Note: the PDK is modified. The flow below ran on ASAP7 with modified .lib files, in which the cells' delays, pin capacitances and power were randomly rescaled. The results are therefore not those of the original ASAP7. The other PDK files (.lef, .gds, wire RC) are unchanged.

**config.mk**
```make
export PLATFORM = asap7
export DESIGN_NAME = ppu_bg_pal
export DESIGN_NICKNAME = d
export VERILOG_FILES = /design/src/rtl/ppu_pkg.sv /design/src/rtl/ppu_palette.sv /design/src/rtl/ppu_bg_pal.sv
export SDC_FILE = /design/constraint.sdc
export NUM_CORES = 1
export LEC_CHECK = 0
export BUFFER_PORTS_ARGS = -buffer_cell BUFx2_ASAP7_75t_R
export CAP_MARGIN = 0
export CORE_MARGIN = 2.5
export CORE_UTILIZATION = 52
export CORNER = TC
export CTS_CLUSTER_DIAMETER = 15
export DETAILED_ROUTE_END_ITERATION = 8
export PLACE_DENSITY = 0.85
export SLEW_MARGIN = 10
export SYNTH_ARGS = -nofsm -noshare
export SYNTH_HDL_FRONTEND = slang
export SYNTH_SLANG_ARGS = --single-unit
export TC_NLDM_LIB_FILES = /design/modified/asap7sc7p5t_AO_RVT_TT_nldm_211120.lib /design/modified/asap7sc7p5t_INVBUF_RVT_TT_nldm_220122.lib /design/modified/asap7sc7p5t_OA_RVT_TT_nldm_211120.lib /design/modified/asap7sc7p5t_SIMPLE_RVT_TT_nldm_211120.lib /design/modified/asap7sc7p5t_SEQ_RVT_TT_nldm_220123.lib
```
**constraint.sdc**
```tcl
# times in ps, capacitances in fF
create_clock -name clk -period 400 [get_ports clk]
set_input_delay 120 -clock clk [delete_from_list [all_inputs] [get_ports clk]]
set_output_delay 120 -clock clk [all_outputs]
set_load 5 [all_outputs]
```
**src/rtl/ppu_pkg.sv**
```systemverilog
// Shared constants, types and helpers for the NES background renderer with
// attribute lookup, writable palette and horizontal scroll.
package ppu_pkg;

  localparam int          NES_W    = 256;
  localparam int          NES_H    = 240;
  localparam logic [10:0] AT_BASE  = 11'h3C0;
  localparam int          PIPE_LAT = 5;

  typedef logic [3:0] pal_idx_t;
  typedef logic [8:0] nes_x_t;

  // Pick the 2-bit palette group of one 16x16 quadrant out of an attribute byte.
  function automatic logic [1:0] attr_sel(input logic [7:0] attr_byte,
                                          input logic [1:0] quad);
    logic [1:0] sel;
    case (quad)
      2'b00:   sel = attr_byte[1:0];
      2'b01:   sel = attr_byte[3:2];
      2'b10:   sel = attr_byte[5:4];
      2'b11:   sel = attr_byte[7:6];
      default: sel = 2'b00;
    endcase
    return sel;
  endfunction

endpackage

```
**src/rtl/ppu_palette.sv**
```systemverilog
// 16-entry colour register file: one synchronous write port and a
// combinational read port, so a same-cycle read of a written entry sees the old value.
module ppu_palette
  import ppu_pkg::*;
#(
  parameter int NB = 6
) (
  input  logic          clk_i,
  input  logic          rst_ni,
  input  logic          we_i,
  input  pal_idx_t      waddr_i,
  input  logic [NB-1:0] wdata_i,
  input  pal_idx_t      raddr_i,
  output logic [NB-1:0] rdata_o
);

  logic [NB-1:0] mem_q [16];

  always_ff @(posedge clk_i or negedge rst_ni) begin
    if (!rst_ni) begin
      for (int i = 0; i < 16; i++) begin
        mem_q[i] <= '0;
      end
    end else if (we_i) begin
      mem_q[waddr_i] <= wdata_i;
    end
  end

  assign rdata_o = mem_q[raddr_i];

endmodule

```
**src/rtl/ppu_bg_pal.sv**
```systemverilog
// Background renderer: 5-edge fixed-latency pipeline from VGA position to
// palette colour, with syncs delayed alongside the pixels.
module ppu_bg_pal
  import ppu_pkg::*;
#(
  parameter int   C_MEMW       = 8,
  parameter int   C_NB_RED     = 2,
  parameter int   C_NB_GREEN   = 2,
  parameter int   C_NB_BLUE    = 2,
  parameter int   C_SCALE_LOG2 = 1,
  parameter int   C_VIS_ROWS   = 480,
  parameter logic C_SYNC_IDLE  = 1'b1
) (
  input  logic                                      clk,
  input  logic                                      rst,
  input  logic                                      visible,
  input  logic [9:0]                                col,
  input  logic [9:0]                                row,
  input  logic                                      hsync_in,
  input  logic                                      vsync_in,
  input  logic [8:0]                                scroll_x,
  input  logic                                      pal_we,
  input  logic [3:0]                                pal_addr,
  input  logic [C_NB_RED+C_NB_GREEN+C_NB_BLUE-1:0]  pal_wdata,
  output logic [10:0]                               addr_ntable,
  input  logic [C_MEMW-1:0]                         d_ntable,
  output logic [10:0]                               addr_atable,
  input  logic [C_MEMW-1:0]                         d_atable,
  output logic [10:0]                               addr_ptable,
  input  logic [C_MEMW-1:0]                         d_ptable0,
  input  logic [C_MEMW-1:0]                         d_ptable1,
  output logic [C_NB_RED-1:0]                       red,
  output logic [C_NB_GREEN-1:0]                     green,
  output logic [C_NB_BLUE-1:0]                      blue,
  output logic                                      hsync,
  output logic                                      vsync
);

  localparam int          NB    = C_NB_RED + C_NB_GREEN + C_NB_BLUE;
  localparam logic [10:0] IMG_W = 11'(NES_W << C_SCALE_LOG2);
  localparam logic [10:0] IMG_H = 11'(NES_H << C_SCALE_LOG2);

  nes_x_t     scroll_q, scroll_d;
  nes_x_t     x_s;
  logic [7:0] y_s;
  logic       in_img_s;

  nes_x_t     x1_q;
  logic [7:0] y1_q;
  logic       img1_q, vis1_q, hs1_q, vs1_q;

  logic [4:0] xh2_q;
  logic [2:0] fx2_q;
  logic [3:0] yh2_q;
  logic [2:0] fy2_q;
  logic       img2_q, vis2_q, hs2_q, vs2_q;

  logic [2:0] fx3_q;
  logic [1:0] quad3_q;
  logic       img3_q, vis3_q, hs3_q, vs3_q;

  logic [1:0] pix_s;
  logic [1:0] attr_s;
  pal_idx_t   idx_s;

  pal_idx_t   idx4_q;
  logic       img4_q, vis4_q, hs4_q, vs4_q;

  pal_idx_t   pal_raddr_s;
  logic [NB-1:0] pal_rdata_s;
  logic [NB-1:0] rgb_q, rgb_d;
  logic       hsync_q, vsync_q;

  // Scroll only moves on the first blank row so a frame never tears.
  always_comb begin
    scroll_d = scroll_q;
    if (row == 10'(C_VIS_ROWS) && col == 10'd0) begin
      scroll_d = scroll_x;
    end else begin
      scroll_d = scroll_q;
    end
  end

  assign x_s      = nes_x_t'((col >> C_SCALE_LOG2) + {1'b0, scroll_q});
  assign y_s      = 8'(row >> C_SCALE_LOG2);
  assign in_img_s = visible && ({1'b0, col} < IMG_W) && ({1'b0, row} < IMG_H);

  // Stages P1..P3 carry only the coordinate bits later stages still consume.
  always_ff @(posedge clk or negedge rst) begin
    if (!rst) begin
      scroll_q <= '0;
      x1_q     <= '0;
      y1_q     <= '0;
      img1_q   <= 1'b0;
      vis1_q   <= 1'b0;
      hs1_q    <= 1'b0;
      vs1_q    <= 1'b0;
      xh2_q    <= '0;
      fx2_q    <= '0;
      yh2_q    <= '0;
      fy2_q    <= '0;
      img2_q   <= 1'b0;
      vis2_q   <= 1'b0;
      hs2_q    <= 1'b0;
      vs2_q    <= 1'b0;
      fx3_q    <= '0;
      quad3_q  <= '0;
      img3_q   <= 1'b0;
      vis3_q   <= 1'b0;
      hs3_q    <= 1'b0;
      vs3_q    <= 1'b0;
    end else begin
      scroll_q <= scroll_d;
      x1_q     <= x_s;
      y1_q     <= y_s;
      img1_q   <= in_img_s;
      vis1_q   <= visible;
      hs1_q    <= hsync_in;
      vs1_q    <= vsync_in;
      xh2_q    <= x1_q[8:4];
      fx2_q    <= x1_q[2:0];
      yh2_q    <= y1_q[7:4];
      fy2_q    <= y1_q[2:0];
      img2_q   <= img1_q;
      vis2_q   <= vis1_q;
      hs2_q    <= hs1_q;
      vs2_q    <= vs1_q;
      fx3_q    <= fx2_q;
      quad3_q  <= {yh2_q[0], xh2_q[0]};
      img3_q   <= img2_q;
      vis3_q   <= vis2_q;
      hs3_q    <= hs2_q;
      vs3_q    <= vs2_q;
    end
  end

  assign addr_ntable = {x1_q[8], y1_q[7:3], x1_q[7:3]};
  assign addr_ptable = {d_ntable, fy2_q};
  assign addr_atable = AT_BASE | {xh2_q[4], 4'b0000, yh2_q[3:1], xh2_q[3:1]};

  // Pattern bytes hold the leftmost pixel in the MSB; pixel 0 is the backdrop.
  always_comb begin
    pix_s  = {d_ptable1[~fx3_q], d_ptable0[~fx3_q]};
    attr_s = attr_sel(d_atable, quad3_q);
    idx_s  = 4'd0;
    if (pix_s == 2'd0) begin
      idx_s = 4'd0;
    end else begin
      idx_s = {attr_s, pix_s};
    end
  end

  // Output stage: border pixels fall back to entry 0, blanking forces black.
  always_comb begin
    pal_raddr_s = 4'd0;
    rgb_d       = '0;
    if (img4_q) begin
      pal_raddr_s = idx4_q;
    end else begin
      pal_raddr_s = 4'd0;
    end
    if (vis4_q) begin
      rgb_d = pal_rdata_s;
    end else begin
      rgb_d = '0;
    end
  end

  ppu_palette #(
    .NB (NB)
  ) u_palette (
    .clk_i   (clk),
    .rst_ni  (rst),
    .we_i    (pal_we),
    .waddr_i (pal_addr),
    .wdata_i (pal_wdata),
    .raddr_i (pal_raddr_s),
    .rdata_o (pal_rdata_s)
  );

  always_ff @(posedge clk or negedge rst) begin
    if (!rst) begin
      idx4_q  <= '0;
      img4_q  <= 1'b0;
      vis4_q  <= 1'b0;
      hs4_q   <= 1'b0;
      vs4_q   <= 1'b0;
      rgb_q   <= '0;
      hsync_q <= C_SYNC_IDLE;
      vsync_q <= C_SYNC_IDLE;
    end else begin
      idx4_q  <= idx_s;
      img4_q  <= img3_q;
      vis4_q  <= vis3_q;
      hs4_q   <= hs3_q;
      vs4_q   <= vs3_q;
      rgb_q   <= rgb_d;
      hsync_q <= hs4_q;
      vsync_q <= vs4_q;
    end
  end

  assign {red, green, blue} = rgb_q;
  assign hsync              = hsync_q;
  assign vsync              = vsync_q;

endmodule

```
**asap7_excerpts/config.mk**
```make
# From asap7/config.mk (excerpt)
# A value set with ?= is a default, which the design's own settings replace.
export DONT_USE_CELLS          = *x1p*_ASAP7* *xp*_ASAP7*
export DONT_USE_CELLS          += SDF* ICG*
export PLACE_DENSITY ?= 0.60
export MIN_ROUTING_LAYER       ?= M2
export MIN_CLK_ROUTING_LAYER   ?= M4
export MAX_ROUTING_LAYER       ?= M7
```
**asap7_excerpts/tech.lef**
```lef
# From asap7/lef/asap7_tech_1x_201209.lef (excerpt)
LAYER M2
  TYPE ROUTING ;
  DIRECTION HORIZONTAL ;
  WIDTH 0.018 ;
  PITCH 0.045 0.036 ;
END M2
LAYER M3
  TYPE ROUTING ;
  DIRECTION VERTICAL ;
  PITCH 0.036 ;
  WIDTH 0.018 ;
END M3
LAYER M4
  TYPE ROUTING ;
  DIRECTION HORIZONTAL ;
  PITCH 0.048 ;
  WIDTH 0.024 ;
END M4
LAYER M5
  TYPE ROUTING ;
  DIRECTION VERTICAL ;
  PITCH 0.048 ;
  WIDTH 0.024 ;
END M5
LAYER M6
  TYPE ROUTING ;
  DIRECTION HORIZONTAL ;
  PITCH 0.064 ;
  WIDTH 0.032 ;
END M6
LAYER M7
  TYPE ROUTING ;
  DIRECTION VERTICAL ;
  PITCH 0.064 ;
  WIDTH 0.032 ;
  TYPE ROUTING ;
  DIRECTION VERTICAL ;
END M7
# From asap7/lef/asap7sc7p5t_28_R_1x_220121a.lef (excerpt)
SITE asap7sc7p5t
  CLASS CORE ;
  SIZE 0.054 BY 0.270 ;
END asap7sc7p5t
```
**asap7_excerpts/setRC.tcl**
```tcl
# From asap7/setRC.tcl (excerpt)
# Resistance in kohm and capacitance in fF, per um of wire. Final timing uses extracted values instead.
set_layer_rc -layer M2 -resistance 4.62311E-02 -capacitance 1.84542E-01
set_layer_rc -layer M3 -resistance 3.63251E-02 -capacitance 1.53955E-01
set_layer_rc -layer M4 -resistance 2.03083E-02 -capacitance 1.89434E-01
set_layer_rc -layer M5 -resistance 1.93005E-02 -capacitance 1.71593E-01
set_layer_rc -layer M6 -resistance 1.18619E-02 -capacitance 1.76146E-01
set_layer_rc -layer M7 -resistance 1.25311E-02 -capacitance 1.47030E-01
set_wire_rc -signal -resistance 3.23151E-02 -capacitance 1.73323E-01
set_wire_rc -clock -resistance 5.13971E-02 -capacitance 1.44549E-01
```
**asap7_excerpts/modified/cells.lib**
```liberty
/* Modified .lib (not the original ASAP7 values) */
/* Excerpt of the modified library that the flow read. It holds, for a selection of cell families,
   the type with the most instances after synthesis of run 1. Some cells of the worst setup path
   after layout of run 1 are included. Delay tables are given for some arcs of that path, cut to the
   rows and columns near its slews and loads. Of an arc's conditions, only those that set its delay
   on the path are kept. Further tables are examples, with their first few index points only. Units
   and nominal conditions, the same in each file, are given once. Everything else is left out. */
/* /design/modified/asap7sc7p5t_AO_RVT_TT_nldm_211120.lib (modified) */
library (asap7sc7p5t_AO_RVT_TT_nldm_211120) {
  delay_model : table_lookup;
  capacitive_load_unit (1,ff);
  leakage_power_unit : "1pW";
  time_unit : "1ps";
  voltage_unit : "1V";
  nom_voltage : 0.7;
  lu_table_template (delay_template_7x7_x1) {
    variable_1 : input_net_transition;
    variable_2 : total_output_net_capacitance;
  }
  power_lut_template (power_template_7x7_x1) {
    variable_1 : input_transition_time;
    variable_2 : total_output_net_capacitance;
  }
  cell (AO21x1_ASAP7_75t_R) {
    area : 0.08748;
    leakage_power () {
      value : 101.92;
    }
    pin (Y) {
      direction : output;
      function : "(A1 * A2) + (B)";
      timing () {
        related_pin : "A1";
        timing_sense : positive_unate;
        timing_type : combinational;
        cell_rise (delay_template_7x7_x1) {
          index_1 ("5, 10, 20");
          index_2 ("0.72, 1.44, 2.88");
          values ( \
            "26.589, 31.8078, 41.2908", \
            "28.3558, 33.572, 43.0463", \
            "31.6011, 36.8228, 46.3164" \
          );
        }
      }
      internal_power () {
        related_pin : "B";
        when : "(!A1 * !A2)";
        rise_power (power_template_7x7_x1) {
          index_1 ("5, 10, 20");
          index_2 ("0.72, 1.44, 2.88");
          values ( \
            "0.0919755, 0.0956647, 0.098685", \
            "0.0881899, 0.0916707, 0.094802", \
            "0.0844808, 0.0874143, 0.0913658" \
          );
        }
      }
    }
    pin (A1) {
      direction : input;
      capacitance : 0.366977;
    }
    pin (A2) {
      direction : input;
      capacitance : 0.376213;
    }
    pin (B) {
      direction : input;
      capacitance : 0.376686;
    }
  }
}
/* /design/modified/asap7sc7p5t_INVBUF_RVT_TT_nldm_220122.lib (modified) */
library (asap7sc7p5t_INVBUF_RVT_TT_nldm_211120) {
  lu_table_template (delay_template_7x7_x1) {
    variable_1 : input_net_transition;
    variable_2 : total_output_net_capacitance;
  }
  power_lut_template (power_template_7x7_x1) {
    variable_1 : input_transition_time;
    variable_2 : total_output_net_capacitance;
  }
  cell (BUFx2_ASAP7_75t_R) {
    area : 0.0729;
    leakage_power () {
      value : 100.955;
    }
    pin (Y) {
      direction : output;
      function : "A";
      timing () {
        related_pin : "A";
        timing_sense : positive_unate;
        timing_type : combinational;
        cell_rise (delay_template_7x7_x1) {
          index_1 ("5, 10");
          index_2 ("1.44, 2.88");
          values ( \
            "17.4819, 20.9046", \
            "19.317, 22.6678" \
          );
        }
      }
      internal_power () {
        related_pin : "A";
        rise_power (power_template_7x7_x1) {
          index_1 ("5, 10, 20");
          index_2 ("1.44, 2.88, 5.76");
          values ( \
            "0.099062, 0.103799, 0.108077", \
            "0.0969844, 0.101328, 0.106173", \
            "0.0926598, 0.0954328, 0.0985433" \
          );
        }
      }
    }
    pin (A) {
      direction : input;
      capacitance : 0.357967;
    }
  }
  cell (INVx1_ASAP7_75t_R) {
    area : 0.04374;
    leakage_power () {
      value : 72.6455;
    }
    pin (Y) {
      direction : output;
      function : "!A";
      timing () {
        related_pin : "A";
        timing_sense : negative_unate;
        timing_type : combinational;
        cell_rise (delay_template_7x7_x1) {
          index_1 ("20, 40, 80, 160");
          index_2 ("0.72, 1.44, 2.88");
          values ( \
            "10.202, 13.4364, 18.6248", \
            "13.8071, 18.2148, 24.8478", \
            "18.5537, 24.7485, 34.0918", \
            "25.1374, 33.7081, 46.6937" \
          );
        }
      }
    }
    pin (A) {
      direction : input;
      capacitance : 0.42775;
    }
  }
}
/* /design/modified/asap7sc7p5t_OA_RVT_TT_nldm_211120.lib (modified) */
library (asap7sc7p5t_OA_RVT_TT_nldm_211120) {
  lu_table_template (delay_template_7x7_x1) {
    variable_1 : input_net_transition;
    variable_2 : total_output_net_capacitance;
  }
  cell (OA21x2_ASAP7_75t_R) {
    area : 0.10206;
    leakage_power () {
      value : 202.717;
    }
    pin (Y) {
      direction : output;
      function : "(A1 * B) + (A2 * B)";
      timing () {
        related_pin : "A1";
        timing_sense : positive_unate;
        timing_type : combinational;
        cell_rise (delay_template_7x7_x1) {
          index_1 ("5, 10, 20");
          index_2 ("1.44, 2.88");
          values ( \
            "28.6075, 33.6093", \
            "30.6702, 35.6686", \
            "35.1598, 40.0823" \
          );
        }
      }
    }
    pin (A1) {
      direction : input;
      capacitance : 0.52695;
    }
    pin (A2) {
      direction : input;
      capacitance : 0.555646;
    }
    pin (B) {
      direction : input;
      capacitance : 0.544021;
    }
  }
}
/* /design/modified/asap7sc7p5t_SIMPLE_RVT_TT_nldm_211120.lib (modified) */
library (asap7sc7p5t_SIMPLE_RVT_TT_nldm_211120) {
  lu_table_template (delay_template_7x7_x1) {
    variable_1 : input_net_transition;
    variable_2 : total_output_net_capacitance;
  }
  cell (AND2x2_ASAP7_75t_R) {
    area : 0.08748;
    leakage_power () {
      value : 169.258;
    }
    pin (Y) {
      direction : output;
      function : "(A * B)";
      timing () {
        related_pin : "A";
        timing_sense : positive_unate;
        timing_type : combinational;
        cell_rise (delay_template_7x7_x1) {
          index_1 ("5, 10, 20");
          index_2 ("1.44, 2.88");
          values ( \
            "17.0708, 20.2186", \
            "18.1349, 21.2732", \
            "20.1629, 23.2959" \
          );
        }
      }
    }
    pin (A) {
      direction : input;
      capacitance : 0.357661;
    }
    pin (B) {
      direction : input;
      capacitance : 0.389478;
    }
  }
  cell (FAx1_ASAP7_75t_R) {
    area : 0.20412;
    pin (CON) {
      direction : output;
      function : "(!A * !B) + (!A * !CI) + (!B * !CI)";
      timing () {
        related_pin : "CI";
        timing_sense : negative_unate;
        timing_type : combinational;
        when : "(A * !B)";
        cell_fall (delay_template_7x7_x1) {
          index_1 ("5, 10, 20, 40");
          index_2 ("0.72, 1.44, 2.88");
          values ( \
            "18.916, 24.6435, 35.8848", \
            "21.1465, 26.8909, 38.1419", \
            "25.3063, 31.0868, 42.4647", \
            "32.7517, 39.7697, 51.1395" \
          );
        }
      }
    }
    pin (SN) {
      direction : output;
      function : "(A * B * !CI) + (A * !B * CI) + (!A * B * CI) + (!A * !B * !CI)";
    }
    pin (A) {
      direction : input;
      capacitance : 1.27887;
    }
    pin (B) {
      direction : input;
      capacitance : 1.3977;
    }
    pin (CI) {
      direction : input;
      capacitance : 1.04612;
    }
  }
  cell (MAJx2_ASAP7_75t_R) {
    area : 0.13122;
    leakage_power () {
      value : 206.473;
    }
    pin (Y) {
      direction : output;
      function : "(A * B) + (A * C) + (B * C)";
      timing () {
        related_pin : "C";
        timing_sense : positive_unate;
        timing_type : combinational;
        when : "(!A * B)";
        cell_fall (delay_template_7x7_x1) {
          index_1 ("10, 20, 40, 80, 160");
          index_2 ("1.44, 2.88, 5.76");
          values ( \
            "38.4947, 43.2594, 51.1034", \
            "42.3522, 47.118, 54.9613", \
            "49.3412, 54.0919, 61.9593", \
            "59.8191, 64.7898, 72.9804", \
            "74.2895, 79.7614, 88.2775" \
          );
        }
      }
    }
    pin (A) {
      direction : input;
      capacitance : 0.418333;
    }
    pin (B) {
      direction : input;
      capacitance : 0.789397;
    }
    pin (C) {
      direction : input;
      capacitance : 0.671307;
    }
  }
  cell (NAND2x1_ASAP7_75t_R) {
    area : 0.08748;
    leakage_power () {
      value : 70.2513;
    }
    pin (Y) {
      direction : output;
      function : "(!A) + (!B)";
      timing () {
        related_pin : "A";
        timing_sense : negative_unate;
        timing_type : combinational;
        cell_rise (delay_template_7x7_x1) {
          index_1 ("5, 10");
          index_2 ("0.72, 1.44");
          values ( \
            "8.50922, 10.9399", \
            "9.91585, 12.4263" \
          );
        }
      }
    }
    pin (A) {
      direction : input;
      capacitance : 0.663423;
    }
    pin (B) {
      direction : input;
      capacitance : 0.663522;
    }
  }
  cell (NOR2x1_ASAP7_75t_R) {
    area : 0.08748;
    leakage_power () {
      value : 62.3677;
    }
    pin (Y) {
      direction : output;
      function : "(!A * !B)";
      timing () {
        related_pin : "A";
        timing_sense : negative_unate;
        timing_type : combinational;
        cell_rise (delay_template_7x7_x1) {
          index_1 ("5, 10, 20");
          index_2 ("0.72, 1.44, 2.88");
          values ( \
            "11.2054, 14.5927, 21.2658", \
            "13.0207, 16.4348, 23.1426", \
            "15.903, 19.702, 26.4458" \
          );
        }
      }
    }
    pin (A) {
      direction : input;
      capacitance : 0.831129;
    }
    pin (B) {
      direction : input;
      capacitance : 0.844259;
    }
  }
  cell (OR3x1_ASAP7_75t_R) {
    area : 0.08748;
    leakage_power () {
      value : 148.18;
    }
    pin (Y) {
      direction : output;
      function : "(A) + (B) + (C)";
      timing () {
        related_pin : "A";
        timing_sense : positive_unate;
        timing_type : combinational;
        cell_rise (delay_template_7x7_x1) {
          index_1 ("5, 10, 20");
          index_2 ("0.72, 1.44, 2.88");
          values ( \
            "16.6309, 20.4562, 27.7259", \
            "18.7255, 22.5436, 29.8248", \
            "22.3193, 26.1466, 33.4357" \
          );
        }
      }
    }
    pin (A) {
      direction : input;
      capacitance : 0.485037;
    }
    pin (B) {
      direction : input;
      capacitance : 0.453511;
    }
    pin (C) {
      direction : input;
      capacitance : 0.453745;
    }
  }
  cell (TIEHIx1_ASAP7_75t_R) {
    area : 0.04374;
    leakage_power () {
      value : 1.20126;
    }
    pin (H) {
      direction : output;
      function : "1";
    }
  }
  cell (XNOR2x2_ASAP7_75t_R) {
    area : 0.16038;
    leakage_power () {
      value : 182.133;
    }
    pin (Y) {
      direction : output;
      function : "(A * B) + (!A * !B)";
      timing () {
        related_pin : "B";
        timing_sense : negative_unate;
        timing_type : combinational;
        when : "!A";
        cell_rise (delay_template_7x7_x1) {
          index_1 ("10, 20");
          index_2 ("1.44, 2.88, 5.76");
          values ( \
            "35.6849, 39.6214, 46.8308", \
            "39.2666, 43.2329, 50.444" \
          );
        }
      }
    }
    pin (A) {
      direction : input;
      capacitance : 0.87539;
    }
    pin (B) {
      direction : input;
      capacitance : 0.846313;
    }
  }
}
/* /design/modified/asap7sc7p5t_SEQ_RVT_TT_nldm_220123.lib (modified) */
library (asap7sc7p5t_SEQ_RVT_TT_nldm_220123) {
  lu_table_template (delay_template_7x7) {
    variable_1 : input_net_transition;
    variable_2 : total_output_net_capacitance;
  }
  power_lut_template (passive_power_template_7x1) {
    variable_1 : input_transition_time;
  }
  cell (DFFASRHQNx1_ASAP7_75t_R) {
    area : 0.37908;
    leakage_power () {
      value : 302.983;
    }
    pin (QN) {
      direction : output;
      function : "IQN";
      timing () {
        related_pin : "CLK";
        timing_sense : non_unate;
        timing_type : rising_edge;
        cell_fall (delay_template_7x7) {
          index_1 ("10, 20");
          index_2 ("0.72, 1.44, 2.88");
          values ( \
            "84.8236, 93.9769, 108.244", \
            "90.0948, 99.2505, 113.521" \
          );
        }
      }
    }
    pin (CLK) {
      direction : input;
      capacitance : 0.324029;
      internal_power () {
        when : "(!D * !RESETN * !SETN * !QN)";
        rise_power (passive_power_template_7x1) {
          index_1 ("5, 10, 20");
          values ( \
            "0.178899, 0.176952, 0.173683" \
          );
        }
      }
    }
    pin (D) {
      direction : input;
      capacitance : 0.393175;
    }
    pin (RESETN) {
      direction : input;
      capacitance : 0.517853;
    }
    pin (SETN) {
      direction : input;
      capacitance : 0.755615;
    }
    ff (IQN,IQNN) {
      clear : "!SETN";
      clocked_on : "CLK";
      next_state : "!D";
      preset : "!RESETN";
    }
  }
}
```
The following results are with the modified .lib, not the original.
# --- Yosys cells after proc, flatten, opt, wreduce, memory -nomap -nowiden ---
# Cells that the tools add are included.
word_totals:
  regBits: 170
  latch_bits: 0
  ram_bits: 0
  mem_bits_ro: 0
  input_bits: 77
  output_inout_bits: 41
  word_cells: 80
  mem_count: 0
classes:
  n_addsub: 1
  mul: 0
  n_div: 0
  n_lt_le_gt_ge: 6
  n_eq_ne: 4
  shift: 0
  mux: 14
  n_bitwise: 3
  n_reduce_logical: 7
ops:
  columns: ["operator", "n"]
  rows:
  - ["96-bit bitwise mux", 1]
  - ["6-bit binary-select mux with 4-bit select", 1]
  - ["6-bit demux with 4-bit select", 1]
  - ["6-bit two-way mux", 4]
  - ["10-bit by 9-bit == test with 1-bit output (second input constant)", 1]
  - ["5-bit greater-or-equal comparator (second input constant)", 2]
  - ["10-bit zero test", 1]
  - ["10-bit less-than comparator (second input constant)", 1]
  - ["10-bit by 9-bit less-than comparator with 1-bit output (second input constant)", 1]
  - ["4-bit inverter with 5-bit output", 2]
  - ["9-bit adder", 1]
  - ["4-bit two-way mux", 2]
  - ["2-bit one-hot mux with 4 select lines", 1]
  - ["1-bit binary-select mux with 3-bit select", 2]
  - ["5-bit by 1-bit less-than comparator with 1-bit output (second input constant)", 1]
  - ["2-bit == test (second input constant)", 2]
  - ["1-bit logical AND", 4]
  - ["2-bit zero test", 2]
  - ["3-bit by 4-bit less-than comparator with 1-bit output (second input constant)", 1]
  - ["3-bit inverter", 1]
  - ["2-bit by 1-bit == test with 1-bit output (second input constant)", 1]
  - ["1-bit two-way mux", 2]

# --- Logic depth before layout (Yosys ltp) ---
# Gate-level depths: netlist of run 1.
logic_depth:
  ltp_word: 6
  depth_mapped: 10
  depth_no_buf: 10

# --- Cells and area by module ---
# Synthesis of run 1 repeated with hierarchy kept, for this count alone.
hier_totals:
  cells_unflattened: 867
  area_unflattened_um2: 125.796
modules_own_cells:
  columns: ["module", "instances", "cells_each", "area_each_um2", "seq_area_each_um2"]
  rows:
  - ["ppu_palette", 1, 545, 77.361, 36.392]
  - ["ppu_bg_pal", 1, 322, 48.435, 28.052]

# --- Worst setup path before layout of run 1 ---
# Ideal clock, no wire load.
synth_path:
  path_type: "input-to-reg"
  start: "input port col[1]"
  end: "register x1_q[7]"
  setup_time_ps: 29.8
  arrival_ps: 407.5
  t_required_ps: 370.2
  setup_slack_ps: -37.3
  cell_stages: 9
  n_path_buf: 0
  path_cell_list: "AND2x2 -> FAx1 -> INVx1 -> FAx1 -> MAJx2 -> MAJx2 -> MAJx2 -> MAJx2 -> XNOR2x2"
synth_between:
  elab_chain_cells: 1
synth_lines:
  columns: ["element", "line_no", "rtl"]
  rows:
  - ["start, declared", "ppu_bg_pal.sv:17", "input logic [9:0] col,"]
  - ["9-bit adder", "ppu_bg_pal.sv:84", "assign x_s = nes_x_t'((col >> C_SCALE_LOG2) + {1'b0, scroll_q});"]
  - ["via x_s[7]", "ppu_bg_pal.sv:44", "nes_x_t x_s;"]
  - ["end signal, assigned", "ppu_bg_pal.sv:114", "x1_q <= x_s;"]
  - ["end, declared", "ppu_bg_pal.sv:48", "nes_x_t x1_q;"]
# The timed path passes the listed nets, and every way through them passes these cells.
# A chain may end at the register's enable or synchronous reset.

# --- Final worst setup path of run 1 ---
layout_path:
  start: "register scroll_q[0]"
  end: "register x1_q[7]"
layout_between:
  elab_chain_cells: 1
layout_lines:
  columns: ["element", "line_no", "rtl"]
  rows:
  - ["start, declared", "ppu_bg_pal.sv:43", "nes_x_t scroll_q, scroll_d;"]
  - ["start signal, assigned", "ppu_bg_pal.sv:113", "scroll_q <= scroll_d;"]
  - ["9-bit adder", "ppu_bg_pal.sv:84", null]
  - ["via x_s[7]", "ppu_bg_pal.sv:44", null]
# The timed path passes the listed nets, and every way through them passes these cells.

# --- The excerpt's cells in the synthesized netlist of run 1 ---
synth_cell_usage:
  columns: ["lib_cell", "n", "total_area_um2"]
  rows:
  - ["DFFASRHQNx1", 170, 64.444]
  - ["BUFx2", 134, 9.769]
  - ["INVx1", 98, 4.287]
  - ["AO21x1", 89, 7.786]
  - ["NAND2x1", 67, 5.861]
  - ["OA21x2", 65, 6.634]
  - ["NOR2x1", 63, 5.511]
  - ["AND2x2", 37, 3.237]
  - ["OR3x1", 13, 1.137]
  - ["XNOR2x2", 10, 1.604]
  - ["MAJx2", 7, 0.919]
  - ["FAx1", 2, 0.408]
  - ["TIEHIx1", 1, 0.044]
  - ["other types (17)", 94, 11.183]
  - ["all cells", 850, 122.822]

# --- Cell delays on the worst setup path of the routed design of run 1 ---
# Loads are pin plus wire capacitance. Wire resistance can move a delay away from a plain table lookup.
layout_launch:
  path_type: "reg-to-reg"
  launch_clk_at_ps: 78.3
layout_path_arcs:
  columns: ["lib_cell", "arc", "edges", "wire_delay_in_ps", "input_transition_ps", "fanout", "load_cap_fF", "arc_delay_ps", "out_arrival_ps"]
  rows:
  - ["DFFASRHQNx1", "CLK to QN", "rise to fall", 0.0, 18.7, 2, 1.28, 96.5, 174.8]
  - ["INVx1", "A to Y", "fall to rise", 0.0, 40.8, 1, 0.39, 11.9, 186.7]
  - ["AND2x2", "A to Y", "rise to rise", 0.0, 12.8, 1, 1.17, 18.1, 204.8]
  - ["FAx1", "CI to CON", "rise to fall", 0.1, 9.2, 1, 0.47, 18.8, 223.7]
  - ["INVx1", "A to Y", "fall to rise", 0.0, 28.6, 2, 2.00, 17.7, 241.4]
  - ["FAx1", "CI to CON", "rise to fall", 0.2, 21.9, 2, 1.68, 33.8, 275.4]
  - ["MAJx2", "C to Y", "fall to fall", 0.1, 46.7, 1, 0.78, 48.9, 324.4]
  - ["MAJx2", "C to Y", "fall to fall", 0.1, 14.2, 2, 1.66, 40.8, 365.2]
  - ["MAJx2", "C to Y", "fall to fall", 0.1, 19.8, 1, 0.72, 39.9, 405.3]
  - ["MAJx2", "C to Y", "fall to fall", 0.1, 15.2, 1, 0.85, 38.5, 443.9]
  - ["XNOR2x2", "B to Y", "fall to rise", 0.1, 16.9, 1, 0.53, 35.6, 479.6]
layout_path_end:
  arrival_ps: 479.6
  t_required_ps: 448.8
  setup_slack_ps: -30.8

The following results are with the modified .lib, not the original.
==> impl_results.md, run 1 <==
* Leak at about 0.09 uW
* Critical Path Fanout Max at 2
* CTS buffer count at 17
* Place WS at -64.3 ps
* DR vias at between 7000 and 8000
* Total GRT Usage at 0.0685
* Total Power at about 960 uW
* Syn_area_per_cell at between 0.1 and 0.15 sq um
* Fin. Hold Viols at 0
* Seq/Total Area, Yosys at 0.525
* R2R setup slack at -31 ps
* M3 Wirelength at around 1.2 mm
* Drt pass-1 iters at 4
* First-pass GRT wire length at between 3 and 4 mm
* Distinct cells, synth at 30
* Flops & latches, synth at 170
* GRT overflow at 0
* Die area at roughly 410 sq um
* Die Wd at 20.4 um
* Critical path capture point type: flip-flop
* Reg2reg end: x1_q[7]$_DFF_PN0_
* Htree depth at 4
* Clock Sinks at between 150 and 200
* Reg2reg path depth at 10
* ANT nets after route at 0
* Row cnt at 56
* Slowest cell on crit path: DFFASRHQNx1
* Pint at about 620 uW
* Initial cell density of the core at 0.532
* Ranking of synthesized cells by area: DFFASRHQNx1, BUFx2, AO21x1, OA21x2, NAND2x1
* Vias in the first global route at slightly above 7000
* Worst reg2reg path startpoint: scroll_q[0]$_DFFE_PN0P_
* Routed wire length per instance at a little over 2 um
* Root buf cell: BUFx4
* Tcrit/Tclk final at 1.08
* Yosys top cell by area: DFFASRHQNx1
* Max Freq at 2320 MHz
* Clk pwr share at 0.309
* Cell area after synthesis at between 100 and 150 sq um
* Skew-Pair Late Insertion Delay at ~78 ps
* CP Launch Point: scroll_q[0]$_DFFE_PN0P_
* RSZ-0062 raised after global routing: yes
* Class of the worst hold path: in2reg
* Final WL at approximately 2.3 mm
* Initial detailed-routing violation count at 187
* Hpwl dp at between 1.5 and 2 mm
* Clock slew at reported path FFs at about 19 ps
* Share of cells above drive strength 1 at 0.311
* I/O Buffers at 97
* Clk_skew at about 5.6 ps
* PwrDens at slightly below 7000 nW/um^2
* Vias per cell at roughly 6.6
* Comb pwr share at 0.272
* ANT cells at 0
* Layout net count at between 1000 and 1500
* Sw frac at 0.355
* GPL Wtd Cong at around 0.56
* Sw power at 341 uW
* Worst-path cell chain: INVx1, AND2x2, FAx1, INVx1, FAx1, MAJx2, MAJx2, MAJx2, MAJx2, XNOR2x2
* Setup ws final at -30.8 ps
* Crit start category: flip-flop
* Max Slew Vio Count at 0
* Worst path required time at between 400 and 500 ps
* Largest net degree at the start of global routing at 57
* Worst-Margin Slew at around 140 ps
* Setup crit end: x1_q[7]$_DFF_PN0_
* Seq pwr share at 0.419
* Synth Instances at 850
* Area delta synth->final at 15.0%
* Synthesis Warnings at 1
* DRC at 0
* Io pins at between 100 and 150
* Core ar. at between 200 and 250 sq um
* Outcome: complete, but fails checks
* Setup violations, final at 1
* M4 WL at about 320 um
* Die height at roughly 20 um
* Yosys top cell area share at 0.525
* Max-cap violations at 0
* Clk buf depth at 2
* Crit-path max cell delay at a little under 100 ps
* Maximum VDD drop at ~0.0025 V
* DRT M2 WL at between 700 and 800 um
* Tmin final at 431 ps
* Most used cell, CP: MAJx2
* CTS tree: built
* CP arrival at between 400 and 500 ps
* CP Class: reg2reg
* Failing checks: setup timing
* Hold-fix buffers at CTS at 0
* Worst slew margin at 0.549
## Yosys cell counts, drive strengths merged
library cell,number
AOI21,7
FA,2
AOI211,1
NAND2,67
OR3,13
BUF,136
AND4,4
OA21,65
AO221,7
XNOR2,10
AO22,1
OR5,3
MAJ,7
INV,99
AND5,2
AO21,89
OR2,6
OA211,23
OR4,9
AND3,8
AND2,37
XOR2,1
DFFASRHQN,170
TIEHI,1
OA22,18
NOR2,64
## final cells by class
class / instances / area (sq um)
fill: 1092 / 89.8
sequential: 170 / 64.4
multi-input combinational: 445 / 44.2
timing repair buffer: 119 / 10.3
tie: 174 / 7.61
inverter: 99 / 4.34
clock inverter: 15 / 3.73
clock buffer: 17 / 3.37
tap: 112 / 3.27
## state kept, by name, indices dropped and copies added (netlist names), 3 cells and up
signal,flops
scroll_q,9
fx3_q,3
fx2_q,3
x1_q,9
idx4_q,4
rgb_q,6
xh2_q,5
u_palette.mem_q,96
y1_q,8
fy2_q,3
yh2_q,4
## cells in the final DEF, fill, tap and decap left out, drive strengths merged
cell type | netlist | layout
DFFASRHQN | 170 | 170
MAJ | 7 | 7
AND5 | 2 | 2
OR2 | 6 | 6
AOI21 | 7 | 7
OA21 | 65 | 66
XNOR2 | 10 | 10
AO221 | 7 | 7
OR4 | 9 | 9
BUF | 136 | 136
AND3 | 8 | 8
OA22 | 18 | 18
AOI211 | 1 | 1
XOR2 | 1 | 1
AO22 | 1 | 1
OR5 | 3 | 3
AND2 | 37 | 37
INV | 99 | 105
TIEHI | 1 | 174
OR3 | 13 | 13
NOR2 | 64 | 64
OA211 | 23 | 23
CKINVDC | 0 | 9
FA | 2 | 2
AO21 | 89 | 89
NAND2 | 67 | 67
AND4 | 4 | 4
## critical path, delay by kind of cell, from the launching register on
kind | cells | cell delay, ps
fa+ha+maj | 6 | 221
xor+xnor | 1 | 36
simple gates | 1 | 18
buf+inv | 2 | 30
flops | 1 | 97
## worst min-delay path by stage
stage,start,end,slack (ps),cells after the start
floorplan,x1_q[0]$_DFF_PN0_,fx2_q[0]$_DFF_PN0_,66,1
global placement,fx2_q[0]$_DFF_PN0_,fx3_q[0]$_DFF_PN0_,66,1
detailed placement,hs2_q$_DFF_PN0_,hs3_q$_DFF_PN0_,67,1
CTS,row[2],y1_q[1]$_DFF_PN0_,33,1
global route,row[2],y1_q[1]$_DFF_PN0_,29,1
finish,row[2],y1_q[1]$_DFF_PN0_,33,1
## stage by stage
step,setup TNS (ps),hold WS [ps],utilization,std cells,cell area [sq um]
CTS,-32.0,32.7,0.610,1149,141
global route,-44.8,28.5,0.611,1151,141
floorplan,-35.4,66.3,-,1023,130
global placement,-60.9,66.3,0.578,1116,134
finish,-30.8,33.3,0.611,1151,141
detailed placement,-67.0,66.7,0.578,1116,134
## cell families (layout without fill, tap and decap cells)
kind of cell	count (synthesis)	in the layout	synth area share
other	1	174	0.000356
buffers and inverters	235	250	0.117
DFF	170	170	0.525
AOI/OAI and AO/OA	211	212	0.178
and+or+nand+nor	213	213	0.155
xor gates and xnor gates	11	11	0.0144
adders and majority gates	9	9	0.0108
## power by group through the flow
stage	clock network (uW)	registers (uW)	logic, uW
final	296	403	261
after global routing	314	407	276
after CTS	299	403	259
after detailed placement	0	408	257
after global placement	0	407	253
after floorplan	0	399	238
## timing repair
item	4_1_cts	5_1_grt
pin swaps	1	1
setup endpoints to repair	7	7
gates resized for setup	0	2
cloned	0	1
setup buffers	1	1
## per-layer routing
layer | part of all wire | track usage
M2 | 0.30 | 0.137
M3 | 0.50 | 0.138
M4 | 0.14 | 0.0317
M5 | 0.060 | 0.0299
M6 | 0 | 0.000147
M7 | 0 | 0
(Power assumes the default switching activity.)
==> run 2: changes to the inputs <==
--- a/config.mk
+++ b/config.mk
@@ -16,5 +16,7 @@
 export SLEW_MARGIN = 10
 export SYNTH_ARGS = -nofsm -noshare
 export SYNTH_HDL_FRONTEND = slang
+export SYNTH_HIERARCHICAL = 1
+export SYNTH_MINIMUM_KEEP_SIZE = 0
 export SYNTH_SLANG_ARGS = --single-unit
 export TC_NLDM_LIB_FILES = /design/modified/asap7sc7p5t_AO_RVT_TT_nldm_211120.lib /design/modified/asap7sc7p5t_INVBUF_RVT_TT_nldm_220122.lib /design/modified/asap7sc7p5t_OA_RVT_TT_nldm_211120.lib /design/modified/asap7sc7p5t_SIMPLE_RVT_TT_nldm_211120.lib /design/modified/asap7sc7p5t_SEQ_RVT_TT_nldm_220123.lib
The following results are with the modified .lib, not the original.
==> run 2 against run 1 <==
Compared with the run above: the run now ends clean; final area increased by 1.7%; routed wire length about the same; synthesized area increased by 2.4%; sequential cell count unchanged; sequential power decreased by 1%; utilization increased by 0.16 points; global-route usage decreased by 0.25 points; die area increased by 1.8%; fmax increased by 12%; combinational power decreased by 11%; first-iteration DRC count increased by 53%; register-to-register slack improved by 47 ps; critical path type unchanged; critical endpoint unchanged; largest cell class unchanged.
==> impl_results.md, run 2 <==
* CP arrival at between 400 and 500 ps
* Drt pass-1 iters at 3
* Max Slew Vio Count at 0
* Synth Instances at a little under 900
* Hold-fix buffers at CTS at 0
* Worst-path cell chain: INVx1, AND2x2, FAx1, INVx1, FAx1, INVx1, MAJx2, AO221x1, AND2x2, XNOR2x2
* Largest net degree at the start of global routing at between 50 and 60
* Reg2reg end: x1_q[7]$_DFF_PN0_
* Vias per cell at ~6.7
* CTS buffer count at 17
* DR vias at ~8000
* Routed wire length per instance at about 2.0 um
* Io pins at approximately 120
* Non-filler instance count after layout at roughly 1200
* Fin. Hold Viols at 0
* Worst path required time at roughly 450 ps
* GRT overflow at 0
* Biggest register: u_palette/mem_q
* Htree depth at 4
* Worst reg2reg path startpoint: scroll_q[0]$_DFFE_PN0P_
* Fillers at about 1100
* Critical path capture point type: flip-flop
* Row cnt at 56
* Outcome: completed
* I/O Buffers at slightly below 100
* Max FFs per register at 96
* Hpwl dp at between 1.5 and 2 mm
* Class of the worst hold path: in2async
* Most common cell after layout, fill and taps aside: TIEHIx1
* Post-CTS setup buffer count at 0
* Die area at 422 sq um
* Die height at between 20 and 25 um
* Die Wd at between 20 and 25 um
* Yosys top cell by area: DFFASRHQNx1
* RSZ-0062 raised after global routing: no
* Cell area after synthesis at 126 sq um
* Initial cell density of the core at 0.537
* Syn_area_per_cell at ~0.15 sq um
* Crit start category: flip-flop
* DRT M2 WL at around 760 um
* Skew-Pair Late Insertion Delay at 77 ps
* WHS at a little under 30 ps
* Initial detailed-routing violation count at 287
* Slowest cell on crit path: DFFASRHQNx1
* Synthesis Warnings at 33
* Placed Instances at 1156
* Yosys top cell area share at 0.512
* Leak at approximately 0.1 uW
* GPL Wtd Cong at about 0.56
* Ranking of synthesized cells by area: DFFASRHQNx1, NAND2x1, OA21x2, OA211x2, INVx1
* Critical Path Fanout Max at 2
* Vias in the first global route at 7244
* Place WS at -21.0 ps
* Seq/Total Area, Yosys at 0.512
* Tcrit/Tclk final at 0.960
* Clock Sinks at 170
* Max-cap violations at 0
* Total Power at just over 900 uW
* Flops & latches, synth at 170
* Worst-Margin Slew at about 120 ps
* CP Class: reg2reg
* Most used cell, CP: INVx1
* Largest registers: u_palette/mem_q x96, scroll_q x9, x1_q x9
* ANT cells at 0
* First-pass GRT wire length at between 3 and 4 mm
* Crit-path max cell delay at between 90 and 100 ps
* Max Freq at around 2600 MHz
* M4 WL at roughly 270 um
* Commonest non-fill, non-tap cells in the layout: TIEHIx1, DFFASRHQNx1, NAND2x1
* R2R setup slack at between 15 and 20 ps
* CTS tree: built
* PwrDens at around 6500 nW/um^2
* Clk_skew at around 5.9 ps
* Async S/R FF share, synth at 1.00
* Clock slew at reported path FFs at 19 ps
* Final WL at approximately 2.3 mm
* Leading register cell type out of synthesis: DFFASRHQNx1
* Total GRT Usage at 0.0660
* Root buf cell: BUFx4
* Tmin final at 384 ps
* Clk buf depth at 2
* Core ar. at 234 sq um
* Worst slew margin at 0.616
* Top cells by count, synth: DFFASRHQNx1, NAND2x1, INVx1
* Setup ws final at about 16 ps
* Top-count cell post-synth: DFFASRHQNx1
* Maximum VDD drop at 0.00236 V
* DRC at 0
* Reg2reg path depth at 10
* Area delta synth->final at 14.2%
* Top Metal Used: M5
* Share of cells above drive strength 1 at 0.325
* ANT nets after route at 0
* Distinct cells, synth at 38
* Layout net count at roughly 1100
* M3 Wirelength at 1.16 mm
* Setup violations, final at 0
* Post_cts resized at 0
run 2: changes by cell type after synthesis, sizes merged, moves of 14 or more:
cell / delta
AO21: -51
OA211: +34
NOR2: -33
AND2: -14
OA22: -18
INV: +39
NAND2: +71
BUF: -25
run 2: layout make-up:
type                            count  area, sq um  share of cell area
Inverter                          138         6.17              0.0429
Timing Repair Buffer              116         9.86              0.0686
Tap cell                          112         3.27              0.0227
Clock inverter                     15         3.41              0.0238
Clock buffer                       17         3.37              0.0234
Multi-Input combinational cell    446         45.5               0.317
Sequential cell                   170         64.4               0.449
Tie cell                          174         7.61              0.0530
run 2: critical path: cells and delay by family, from the launching register on:
| kind | cells | cell delay (ps) |
|---|---|---|
| flops | 1 | 94 |
| simple gates | 2 | 37 |
| compound gates | 1 | 48 |
| xor+xnor | 1 | 32 |
| buf+inv | 3 | 41 |
| fa+ha+maj | 3 | 102 |
run 2: report_power, final:
group	switching (uW)	leakage, uW	internal (uW)	total, uW
clock network	180	0.00804	122	303
logic	112	0.0570	122	233
registers	43.2	0.0327	355	398
total	335	0.0977	599	934
run 2: per-stage QoR:
step                      setup TNS, ps  area [sq um]   util
after floorplan                       0           133      -
after global placement            -21.5           137  0.584
after detailed placement          -41.6           137  0.584
after CTS                             0           144  0.613
after global routing                  0           144  0.613
final                                 0           144  0.613
run 2: how the worst max path moves through the flow:
stage / from / endpoint / slack, ps / depth (start not counted)
floorplan: col[1] / x1_q[7]$_DFF_PN0_ / 11 / 9
global route: scroll_q[0]$_DFFE_PN0P_ / x1_q[7]$_DFF_PN0_ / 1 / 10
detailed placement: col[1] / x1_q[7]$_DFF_PN0_ / -21 / 10
finish: scroll_q[0]$_DFFE_PN0P_ / x1_q[7]$_DFF_PN0_ / 16 / 10
CTS: scroll_q[0]$_DFFE_PN0P_ / x1_q[7]$_DFF_PN0_ / 16 / 10
global placement: col[1] / x1_q[7]$_DFF_PN0_ / -16 / 10
run 2: logic make-up (layout without fill, tap and decap cells):
family                   count (synthesis)  in the layout  synth area share
adder cells (fa/ha/maj)                  7              7           0.00846
AO/OA/AOI/OAI                          194            194             0.169
XOR/XNOR                                12             12            0.0153
other                                    2            174          0.000695
flip-flops                             170            170             0.512
AND/OR/NAND/NOR                        233            233             0.169
buffers and inverters                  249            286             0.125
run 2: layer usage:
metal,GRT usage,up-vias
M1,-,2942
M3,0.132,559
M6,0,0
M2,0.139,4393
M7,0,-
M4,0.0243,94
M5,0.0288,0
==> run 3: changes to the inputs <==
--- a/config.mk
+++ b/config.mk
@@ -8,11 +8,12 @@
 export BUFFER_PORTS_ARGS = -buffer_cell BUFx2_ASAP7_75t_R
 export CAP_MARGIN = 0
 export CORE_MARGIN = 2.5
-export CORE_UTILIZATION = 52
+export CORE_UTILIZATION = 47
 export CORNER = TC
 export CTS_CLUSTER_DIAMETER = 15
+export CTS_CLUSTER_SIZE = 25
 export DETAILED_ROUTE_END_ITERATION = 8
-export PLACE_DENSITY = 0.85
+export PLACE_DENSITY = 0.79
 export SLEW_MARGIN = 10
 export SYNTH_ARGS = -nofsm -noshare
 export SYNTH_HDL_FRONTEND = slang
The following results are with the modified .lib, not the original.
==> run 3 against run 2 <==
Compared with the run above: critical path depth unchanged; cell count up 0.34%; final area up 0.24%; worst hold slack worse by 8.8 ps; non-clock buffer count down 2; sequential power about the same; critical endpoint unchanged; die area up 8.0%; sequential cell count unchanged.
==> impl_results.md, run 3 (synthesis gave the netlist of run 2 again) <==
* Worst-Margin Slew at between 150 and 200 ps
* Drt pass-1 iters at 4
* Row cnt at 59
* Root buf cell: BUFx4
* Vias in the first global route at approximately 7300
* Hold-fix buffers at CTS at 0
* Critical path capture point type: flip-flop
* CP Launch Point: scroll_q[0]$_DFFE_PN0P_
* Htree depth at 4
* Worst-path cell chain: INVx1, AND2x2, FAx1, INVx1, FAx1, INVx1, MAJx2, AO221x1, AND2x2, XNOR2x2
* Setup ws final at around 13 ps
* Most used cell, CP: INVx1
* Share of cells above drive strength 1 at 0.324
* Die area at approximately 460 sq um
* Max-cap violations at 0
* Layout net count at about 1100
* Worst reg2reg path startpoint: scroll_q[0]$_DFFE_PN0P_
* Max Freq at roughly 2600 MHz
* Die height at approximately 21 um
* Reg2reg path depth at 10
* Skew-Pair Late Insertion Delay at 77 ps
* Critical Path Fanout Max at 2
* Final WL at approximately 2.4 mm
* Crit start category: flip-flop
* Register area at between 60 and 70 sq um
* Clk_skew at 5.06 ps
* DR vias at 7900
* Tmin final at 387 ps
* Post-route design area at 144 sq um
* Initial cell density of the core at 0.484
* Crit-path max cell delay at around 95 ps
* I/O Buffers at 97
* ANT nets after route at 0
* Place WS at -22.4 ps
* Placed cell area at 137 sq um
* Outcome: completed
* Total GRT Usage at 0.0628
* Io pins at ~120
* GPL Wtd Cong at approximately 0.58
* Largest registers: u_palette/mem_q x96, scroll_q x9, x1_q x9
* Post-CTS setup buffer count at 0
* Setup crit end: x1_q[7]$_DFF_PN0_
* RSZ-0062 raised after global routing: no
* Most common cell after layout, fill and taps aside: TIEHIx1
* Top Family by Delay on Critical Path: adder cells
* CTS buffer count at 17
* Setup violations, final at 0
* Fillers at 1287
* Die Wd at between 20 and 25 um
* DRC at 0
* Worst path required time at 448 ps
* Reg2reg end: x1_q[7]$_DFF_PN0_
* CTS tree: built
* Clk buf depth at 2
* Worst slew margin at 0.519
* ANT cells at 0
* Area delta synth->final at 14.5%
* Crit path buf inv count at 3
* Fin. Hold Viols at 0
* PwrDens at approximately 6500 nW/um^2
* Vias per cell at 6.63
* Class of the worst hold path: in2async
* Max Slew Vio Count at 0
* R2R setup slack at roughly 13 ps
* Slowest cell on crit path: DFFASRHQNx1
* Placed Instances at 1160
* Core ar. at 260 sq um
* Initial detailed-routing violation count at 228
* Clock slew at reported path FFs at around 18 ps
* Post_cts resized at 0
* Maximum VDD drop at about 0.0028 V
* Clock Sinks at 170
* GRT overflow at 0
* CP Class: reg2reg
* First-pass GRT wire length at between 3 and 4 mm
* Commonest non-fill, non-tap cells in the layout: TIEHIx1, DFFASRHQNx1, NAND2x1
* Leak at 0.0976 uW
* Routed wire length per instance at between 1.5 and 2 um
* Multi-input logic area at ~46 sq um
* WP depth at 10
* Non-filler instance count after layout at 1192
* CP arrival at about 440 ps
* Biggest register: u_palette/mem_q
* Tcrit/Tclk final at 0.968
* Largest net degree at the start of global routing at a little over 90
* Hpwl dp at between 1.5 and 2 mm
* Max FFs per register at 96
[run 3: changes by cell type in the layout (fill, tap and decap cells not counted), sizes merged]
cell	delta
BUF	-2
CKINVDC	+2
INV	-2
[run 3: worst min-delay path by stage]
stage | from | depth (start not counted) | endpoint | slack (ps)
after floorplan | x1_q[0]$_DFF_PN0_ | 1 | fx2_q[0]$_DFF_PN0_ | 66
after global placement | xh2_q[0]$_DFF_PN0_ | 1 | quad3_q[0]$_DFF_PN0_ | 67
after detailed placement | img3_q$_DFF_PN0_ | 1 | img4_q$_DFF_PN0_ | 67
after CTS | rst | 1 | vs4_q$_DFF_PN0_ | 19
after global routing | rst | 1 | hs4_q$_DFF_PN0_ | 15
final | rst | 1 | hs4_q$_DFF_PN0_ | 21
[run 3: metal layers]
metal,global-route usage,wire length [um],up-vias
M1,-,-,2938
M2,0.127,767,4334
M3,0.125,1150,521
M4,0.0272,287,101
M5,0.0299,161,6
M6,0.000132,0,0
M7,0,0,-
[run 3: power by group]
part | internal, uW | leakage (uW) | switching (uW)
sequential | 355 | 0.0327 | 42.6
clock | 123 | 0.00811 | 183
combinational | 121 | 0.0568 | 111
total | 599 | 0.0976 | 336
[run 3: layout make-up]
cell class              instances  area share
flip-flops and latches        170       0.448
multi-input cells             446       0.316
repair buffers                114      0.0664
tie cells                     174      0.0529
inverters                     138      0.0428
clock inverters                15      0.0269
well taps                     118      0.0239
clock buffers                  17      0.0234
[run 3: through the flow]
stage               total power (uW)  hold WS, ps  TNS [ps]  utilization
floorplan                        603         66.3         0            -
global placement                 628         66.6     -18.6        0.526
detailed placement               632         66.7     -22.4        0.526
CTS                              938         18.7         0        0.554
global route                     973         14.9         0        0.554
finish                           935         20.7         0        0.554
